File: src/rtl/controlador_sumador_serial_if.sv
// rtl/controlador_sumador_serial_if.sv - request/result bus of the bit-serial adder controller
interface controlador_sumador_serial_if #(
  parameter int ANCHO = 8
);
  logic             Inicio;
  logic [ANCHO-1:0] OperandoA;
  logic [ANCHO-1:0] OperandoB;
  logic             AcarreoEntrada;
  logic             Ocupado;
  logic             Listo;
  logic [ANCHO-1:0] Resultado;
  logic             AcarreoSalida;

  modport master (
    output Inicio, OperandoA, OperandoB, AcarreoEntrada,
    input  Ocupado, Listo, Resultado, AcarreoSalida
  );

  modport slave (
    input  Inicio, OperandoA, OperandoB, AcarreoEntrada,
    output Ocupado, Listo, Resultado, AcarreoSalida
  );
endinterface

File: src/rtl/controlador_sumador_serial.sv
// rtl/controlador_sumador_serial.sv - sequences an external 1-bit full adder over ANCHO cycles
module controlador_sumador_serial #(
  parameter int ANCHO  = 8,
  parameter int CONT_W = 6
) (
  input  logic                         Reloj,
  input  logic                         Reset_n,
  controlador_sumador_serial_if.slave  bus,
  output logic                         FA_A,
  output logic                         FA_B,
  output logic                         FA_Cin,
  input  logic                         FA_Suma,
  input  logic                         FA_Cout
);

  typedef enum logic [1:0] {
    REPOSO  = 2'd0,
    SUMANDO = 2'd1,
    FIN     = 2'd2
  } estado_t;

  estado_t           estado, estado_sig;
  logic [CONT_W-1:0] cont;
  logic [ANCHO-1:0]  reg_a, reg_b, parcial, parcial_sig, resultado_q;
  logic              acarreo, acarreo_sal_q;
  logic              ultimo_paso;

  assign ultimo_paso = (cont == CONT_W'(ANCHO - 1));
  // New sum bit enters at the MSB; after ANCHO steps bit 0 sits at the LSB.
  assign parcial_sig = ANCHO'({FA_Suma, parcial} >> 1);

  always_comb begin
    estado_sig = estado;
    FA_A       = 1'b0;
    FA_B       = 1'b0;
    FA_Cin     = 1'b0;
    unique case (estado)
      REPOSO:  if (bus.Inicio) estado_sig = SUMANDO;
      SUMANDO: begin
        FA_A   = reg_a[0];
        FA_B   = reg_b[0];
        FA_Cin = acarreo;
        if (ultimo_paso) estado_sig = FIN;
      end
      FIN:     estado_sig = REPOSO;
      default: estado_sig = REPOSO;
    endcase
  end

  always_ff @(posedge Reloj or negedge Reset_n) begin
    if (!Reset_n) estado <= REPOSO;
    else          estado <= estado_sig;
  end

  always_ff @(posedge Reloj or negedge Reset_n) begin
    if (!Reset_n) begin
      cont          <= '0;
      reg_a         <= '0;
      reg_b         <= '0;
      acarreo       <= 1'b0;
      parcial       <= '0;
      resultado_q   <= '0;
      acarreo_sal_q <= 1'b0;
    end else begin
      case (estado)
        REPOSO: if (bus.Inicio) begin
          reg_a   <= bus.OperandoA;
          reg_b   <= bus.OperandoB;
          acarreo <= bus.AcarreoEntrada;
          cont    <= '0;
        end
        SUMANDO: begin
          parcial <= parcial_sig;
          reg_a   <= reg_a >> 1;
          reg_b   <= reg_b >> 1;
          acarreo <= FA_Cout;
          cont    <= cont + CONT_W'(1);
          // Publish only the finished sum so partial values never reach Resultado.
          if (ultimo_paso) begin
            resultado_q   <= parcial_sig;
            acarreo_sal_q <= FA_Cout;
          end
        end
        default: ;
      endcase
    end
  end

  assign bus.Ocupado       = (estado != REPOSO);
  assign bus.Listo         = (estado == FIN);
  assign bus.Resultado     = resultado_q;
  assign bus.AcarreoSalida = acarreo_sal_q;

endmodule

File: src/flat_wrapper.sv
// flat-port wrapper written by rule: the top's interface ports become plain ports
module controlador_sumador_serial_flat 
#(
  parameter int ANCHO  = 8,
  parameter int CONT_W = 6
)
  (Reloj, Reset_n, FA_A, FA_B, FA_Cin, FA_Suma, FA_Cout, bus_Inicio, bus_OperandoA, bus_OperandoB, bus_AcarreoEntrada, bus_Ocupado, bus_Listo, bus_Resultado, bus_AcarreoSalida);
  controlador_sumador_serial_if #(.ANCHO(ANCHO)) bus_i ();
  input  logic Reloj;
  input  logic Reset_n;
  output logic FA_A;
  output logic FA_B;
  output logic FA_Cin;
  input  logic FA_Suma;
  input  logic FA_Cout;
  input wire logic [$bits(bus_i.Inicio)-1:0] bus_Inicio;
  input wire logic [$bits(bus_i.OperandoA)-1:0] bus_OperandoA;
  input wire logic [$bits(bus_i.OperandoB)-1:0] bus_OperandoB;
  input wire logic [$bits(bus_i.AcarreoEntrada)-1:0] bus_AcarreoEntrada;
  output wire logic [$bits(bus_i.Ocupado)-1:0] bus_Ocupado;
  output wire logic [$bits(bus_i.Listo)-1:0] bus_Listo;
  output wire logic [$bits(bus_i.Resultado)-1:0] bus_Resultado;
  output wire logic [$bits(bus_i.AcarreoSalida)-1:0] bus_AcarreoSalida;
  assign bus_i.Inicio = bus_Inicio;
  assign bus_i.OperandoA = bus_OperandoA;
  assign bus_i.OperandoB = bus_OperandoB;
  assign bus_i.AcarreoEntrada = bus_AcarreoEntrada;
  assign bus_Ocupado = bus_i.Ocupado;
  assign bus_Listo = bus_i.Listo;
  assign bus_Resultado = bus_i.Resultado;
  assign bus_AcarreoSalida = bus_i.AcarreoSalida;
  controlador_sumador_serial #(.ANCHO(ANCHO), .CONT_W(CONT_W)) u_core (.Reloj(Reloj), .Reset_n(Reset_n), .bus(bus_i), .FA_A(FA_A), .FA_B(FA_B), .FA_Cin(FA_Cin), .FA_Suma(FA_Suma), .FA_Cout(FA_Cout));
endmodule
File: config.mk
export PLATFORM = asap7
export DESIGN_NAME = controlador_sumador_serial_flat
export DESIGN_NICKNAME = d
export VERILOG_FILES = /design/src/rtl/controlador_sumador_serial_if.sv /design/src/rtl/controlador_sumador_serial.sv /design/src/flat_wrapper.sv
export SDC_FILE = /design/constraint.sdc
export NUM_CORES = 1
export LEC_CHECK = 0
export ABC_AREA = 1
export BUFFER_PORTS_ARGS = -buffer_cell BUFx2_ASAP7_75t_R
export CAP_MARGIN = 0
export CORE_UTILIZATION = 62
export CORNER = BC
export CTS_CLUSTER_DIAMETER = 8
export DETAILED_ROUTE_END_ITERATION = 8
export PLACE_DENSITY = 0.84
export SLEW_MARGIN = 15
export SYNTH_ARGS = -nofsm -noshare
export SYNTH_HDL_FRONTEND = slang
export SYNTH_SLANG_ARGS = --single-unit
File: constraint.sdc
# times in ps, capacitances in fF
create_clock -name Reloj -period 260 [get_ports Reloj]
set_input_delay 0 -clock Reloj [delete_from_list [all_inputs] [get_ports Reloj]]
set_output_delay 0 -clock Reloj [all_outputs]
set_load 10 [all_outputs]
==> results of run 1 <==
critical path, stage by stage, from the launching register on:
cell and delay, ps:
DFFASRHQNx1 75, NAND2x1 53, BUFx3 31, NOR2x1 10
BUFx2 27
cell families (layout without fill, tap and decap cells):
logic type	Yosys count	in the layout	synth area share, %
other	1	41	0.138
AND/OR/NAND/NOR	69	69	22.3
flip-flops	41	41	48.9
XOR/XNOR	1	1	0.505
AO/OA/AOI/OAI	43	43	19.1
buffers and inverters	52	148	8.95
synthesized netlist by cell type:
cell	number
DFFASRHQNx1	41
INVx1	39
NAND2x1	19
NOR2x1	18
AND3x1	14
AOI221x1	14
OAI21x1	11
AO21x1	10
NAND3x1	10
BUFx2	7
BUFx3	3
NOR2x2	3
OAI22x1	3
AO22x1	2
BUFx6f	2
AND2x2	1
AND4x1	1
AOI21x1	1
AOI22x1	1
INVx3	1
NAND2x2	1
NOR3x1	1
OA21x2	1
OR2x2	1
TIEHIx1	1
XOR2x2	1
per-layer routing:
layer / GRT usage [%] / vias up
M4: 2.68 / 31
M6: 0 / 0
M3: 20.9 / 180
M5: 3.45 / 0
M1: - / 900
M7: 0 / -
M2: 19.7 / 1277
power breakdown:
part	total [mW]	leakage [nW]	switching (mW)	internal, mW
logic	0.693	13.0	0.450	0.243
clock network	0.128	0.462	0.0774	0.0504
registers	0.470	4.67	0.0926	0.377
what timing repair did:
action	in CTS	in global routing
hold buffers	59	1
endpoints found under the hold margin	61	1
endpoints found under the setup margin	0	0
placed cells by master (no fill, tap or decap), types with 2 or more instances in the layout:
| cell | n |
|---|---|
| OAI21x1 | 11 |
| AO22x1 | 2 |
| INVx3 | 2 |
| DFFASRHQNx1 | 41 |
| AO21x1 | 10 |
| AND3x1 | 14 |
| BUFx2 | 101 |
| BUFx3 | 4 |
| NOR2x1 | 18 |
| TIEHIx1 | 41 |
| NOR2x2 | 3 |
| NAND3x1 | 10 |
| INVx1 | 39 |
| AOI221x1 | 14 |
| NAND2x1 | 19 |
| OAI22x1 | 3 |
per-stage QoR:
step	hold slack (ps)	cells	instance area [um2]	worst slack (ps)	power, mW
after detailed placement	15.6	327	37.0	65.6	1.13
final	3.76	395	42.1	21.0	1.29
after CTS	0.0592	394	42.0	22.4	1.28
after floorplan	-16.9	247	33.5	99.2	1.04
after global placement	15.5	327	37.0	67.7	1.12
after global routing	6.14	395	42.1	16.1	1.33
worst min path at each step:
stage                          start                                    to  cells past startpoint
floorplan                    Reset_n            u_core.acarreo$_DFFE_PN0P_                      0
global placement    bus_OperandoB[7]           u_core.reg_b[7]$_DFFE_PN0P_                      2
detailed placement  bus_OperandoB[7]           u_core.reg_b[7]$_DFFE_PN0P_                      2
CTS                          FA_Cout  u_core.bus.AcarreoSalida$_DFFE_PN0P_                      5
global route        bus_OperandoB[7]           u_core.reg_b[7]$_DFFE_PN0P_                      5
finish                       Reset_n           u_core.reg_a[4]$_DFFE_PN0P_                      3
sequential cells by signal (all words and copies together), names as in the netlist:
signal / count
u_core.bus.AcarreoSalida: 1
u_core.reg_b: 8
u_core.estado: 2
u_core.parcial: 7
u_core.reg_a: 8
u_core.bus.Resultado: 8
u_core.acarreo: 1
u_core.cont: 6
area by class of cell:
cell class                 count  area [um2]  share of cell area, %
multi-input combinational    113        13.3                   31.7
sequential                    41        15.5                   36.9
timing repair buffer         100        7.42                   17.6
clock inverter                 1      0.0729                  0.173
inverter                      40        1.78                   4.23
tap                           52        1.52                   3.60
tie                           41        1.79                   4.26
clock buffer                   7       0.612                   1.46
==> flow_summary.json, run 1 <==
{
  "outcome": "complete, no violations",
  "first_pass_iters": 4,
  "grt_max_degree": 42,
  "grtUsageTotal_pct": 9.64,
  "dieArea_um2": 83.8,
  "post-route-util_pct": 84.1,
  "wl_m3_um": 348,
  "rrSetupSlack_ps": 45,
  "n_fill_cell": 201,
  "cts_buffer_depth": 2,
  "crit_type": "reg2out",
  "r2r_cells": 3,
  "timing.slew.headroom_pct": 56.9,
  "h-tree-depth": 2,
  "syn_avg_cell_area_um2": 0.153,
  "routed_wl_um": 635,
  "fmax_mhz": 4180,
  "crit_required_ps": 260,
  "synth-seq-cells": 41,
  "die_w_um": 9.16,
  "finalHoldViolations": 0,
  "routed.top_layer": "M5",
  "wl_m2_um": 197,
  "ant_nets": 0,
  "clock_skew_ps": 4.17,
  "cp-endpoint": "FA_B",
  "pin_count": 36,
  "final-setup-viol-count": 0,
  "slew_violations": 0,
  "area_delta_synth_final_pct": 32.5,
  "ys_warn_count": 1,
  "reg2reg_from": "u_core.estado[1]$_DFFE_PN0P_",
  "netlist_area_um2": 31.8,
  "avgViaCountPerCell": 6.05,
  "coreArea_um2": 50.0,
  "drt_iter0_markers": 26,
  "post_drt_wl_per_cell_um": 1.61,
  "first_global_vias": 2261,
  "synth_top_area_share_pct": 48.9,
  "cts.sinks": 41,
  "power_leakage_nw": 18.1,
  "period_share_pct": 91.9,
  "root_buffer": "BUFx2",
  "drc_errors": 0,
  "hold_class": "in2async",
  "postCtsSetupRepairBufs": 0,
  "r2r-end": "u_core.reg_a[7]$_DFFE_PN0P_",
  "crit_fanout": 12,
  "power_density_mw_per_mm2": 30700,
  "rows": 26,
  "die_h_um": 9.16,
  "drive_gt1_share_pct": 34.1,
  "worst_pin_slew_ps": 138,
  "ir_drop_uv": 7160,
  "post_cts_resize_count": 0,
  "tns_ps": 0,
  "startpoint": "u_core.estado[1]$_DFFE_PN0P_",
  "place_hpwl_um": 378,
  "arrival_ps": 239,
  "diodes": 0,
  "clkSlewWorstSetupHoldPaths_ps": 28,
  "clk_latency_ps": 40,
  "netlist_instances": 207,
  "start_kind": "flop",
  "grt-ovfl-total": 0,
  "maxCapViolCount": 0,
  "numCtsBuffers": 5,
  "gp_congestion": 0.553,
  "rsz0062_at_grt": "false",
  "portBuffers": 35,
  "yosysSeqAreaShare_pct": 48.9,
  "synth_top_area_cell": "DFFASRHQNx1",
  "start_util_pct": 63.5,
  "post-route-min-period_ps": 239,
  "cts_tree": "done",
  "wl_m4_um": 60,
  "via_count": 2388,
  "synth_cell_types": 26,
  "cp-end-kind": "output pin",
  "yosys-top-cells-area": "DFFASRHQNx1 (49%), AOI221x1 (9.0%), INVx1 (5.4%)",
  "num-nets-final": 364,
  "grt_pass1_wl_um": 1040
}
Power figures use the tool's default switching activity.
==> run 2: changes to the inputs <==
- PLACE_DENSITY: 0.84 -> 0.87
==> flow_summary.json, run 2 (synthesis gave the netlist of run 1 again) <==
{
  "crit_required_ps": 260,
  "timing.slew.headroom_pct": 57.0,
  "finalHoldViolations": 3,
  "cts_tree": "done",
  "crit_fanout": 23,
  "hold_class": "in2async",
  "rows": 26,
  "gp_congestion": 0.541,
  "regArea_um2": 15.5,
  "drt_iter0_markers": 80,
  "fmax_mhz": 4120,
  "power_leakage_nw": 18.4,
  "worst_pin_slew_ps": 138,
  "grt_pass1_wl_um": 1090,
  "path_delay_family": "flip-flops",
  "period_share_pct": 93.2,
  "postCtsSetupRepairBufs": 0,
  "grt_max_degree": 42,
  "cp_num_buf_inv": 2,
  "grtUsageTotal_pct": 10.2,
  "num-nets-final": 364,
  "arrival_ps": 242,
  "cts_buffer_depth": 2,
  "dp.cells": 327,
  "first_global_vias": 2316,
  "cts.sinks": 41,
  "multi_input_area_um2": 13.3,
  "rsz0062_at_grt": "false",
  "maxCapViolCount": 0,
  "routed_wl_um": 656,
  "dieArea_um2": 83.8,
  "power_density_mw_per_mm2": 31500,
  "drive_gt1_share_pct": 34.1,
  "die_h_um": 9.16,
  "diodes": 0,
  "violations": "negative hold slack",
  "tns_ps": 0,
  "final_common_cell": "BUFx2",
  "drc_errors": 0,
  "post-route-util_pct": 84.5,
  "final-setup-viol-count": 0,
  "area_delta_synth_final_pct": 33.2,
  "root_buffer": "BUFx2",
  "die_w_um": 9.16,
  "ir_drop_uv": 7810,
  "h-tree-depth": 2,
  "coreArea_um2": 50.0,
  "crit_path_max_incr_delay_ps": 70,
  "portBuffers": 35,
  "clock_skew_ps": 5.05,
  "pin_count": 36,
  "first_pass_iters": 3,
  "slew_violations": 0,
  "rrSetupSlack_ps": 62,
  "avgViaCountPerCell": 6.35,
  "place_hpwl_um": 372,
  "worst_hold_slack_ps": -1.46,
  "numCtsBuffers": 5,
  "start_util_pct": 63.5,
  "post-route-min-period_ps": 242,
  "outcome": "complete, but fails checks",
  "ant_nets": 0,
  "final_cell_mix": "BUFx2 (100), DFFASRHQNx1 (41), TIEHIx1 (41)",
  "crit_type": "reg2out",
  "clkSlewWorstSetupHoldPaths_ps": 29,
  "path_cells": "NAND2x1 > BUFx6f > NOR2x1 > BUFx2",
  "crit_slowest_cell": "DFFASRHQNx1",
  "post_drt_wl_per_cell_um": 1.66,
  "n_fill_cell": 197,
  "clk_latency_ps": 42,
  "start_kind": "flop",
  "cp-end-kind": "output pin",
  "finalNonFillerCells": 395,
  "via_count": 2509,
  "grt-ovfl-total": 0
}
run 2: cell types whose count changed in the layout (fill, tap and decap cells not counted):
cell    change
BUFx8       -1
BUFx12      +2
INVx4       +1
INVx3       -1
BUFx2       -1
run 2: tightest hold or removal path: stages:
cell and delay, ps:
BUFx2 10, BUFx2 11, BUFx2 50
run 2: per-layer routing:
metal | GRT usage [%] | wire length, um | up-vias
M1 | - | - | 900
M2 | 20.8 | 198 | 1366
M3 | 22.6 | 366 | 207
M4 | 2.06 | 61 | 36
M5 | 3.55 | 29 | 0
M6 | 0 | 0 | 0
M7 | 0 | 0 | -
run 2: final timing paths:
kind                                                  endpoint                         start  cells past startpoint
hold / removal                   u_core.parcial[7]$_DFFE_PN0P_                       Reset_n                      3
setup reg to reg           u_core.bus.Resultado[1]$_DFFE_PN0P_  u_core.estado[1]$_DFFE_PN0P_                      4
max in group asynchronous           u_core.cont[3]$_DFFE_PN0P_                       Reset_n                      3
hold reg to reg                    u_core.reg_b[1]$_DFFE_PN0P_   u_core.reg_b[1]$_DFFE_PN0P_                      1
setup / recovery                                          FA_A  u_core.estado[1]$_DFFE_PN0P_                      4
min in group Reloj                 u_core.reg_a[3]$_DFFE_PN0P_              bus_OperandoA[3]                      6
run 2: area by class of cell:
class | count | share of cell area (%)
Sequential cell | 41 | 36.7
Clock buffer | 7 | 1.96
Inverter | 40 | 4.21
Clock inverter | 1 | 0.207
Tap cell | 52 | 3.58
Timing Repair Buffer | 100 | 17.5
Multi-Input combinational cell | 113 | 31.5
Tie cell | 41 | 4.24
run 2: timing repair:
action	4_1_cts	5_1_grt
hold buffers	60	0
gates resized for setup	0	0
hold endpoints to repair	61	0
run 2: where the power goes:
group          internal [mW]  switching [mW]  total [mW]
registers              0.377          0.0916       0.469
clock network         0.0808          0.0832       0.164
logic                  0.241           0.457       0.698
total                  0.699           0.631        1.33
run 2: through the flow:
| stage | instance area [um2] | worst slack (ps) | power, mW |
|---|---|---|---|
| after detailed placement | 37.0 | 79.1 | 1.13 |
| final | 42.3 | 17.6 | 1.33 |
| after global routing | 42.3 | 14.6 | 1.36 |
| after CTS | 42.3 | 31.5 | 1.31 |
| after global placement | 37.0 | 80.4 | 1.12 |
| after floorplan | 33.5 | 99.2 | 1.04 |
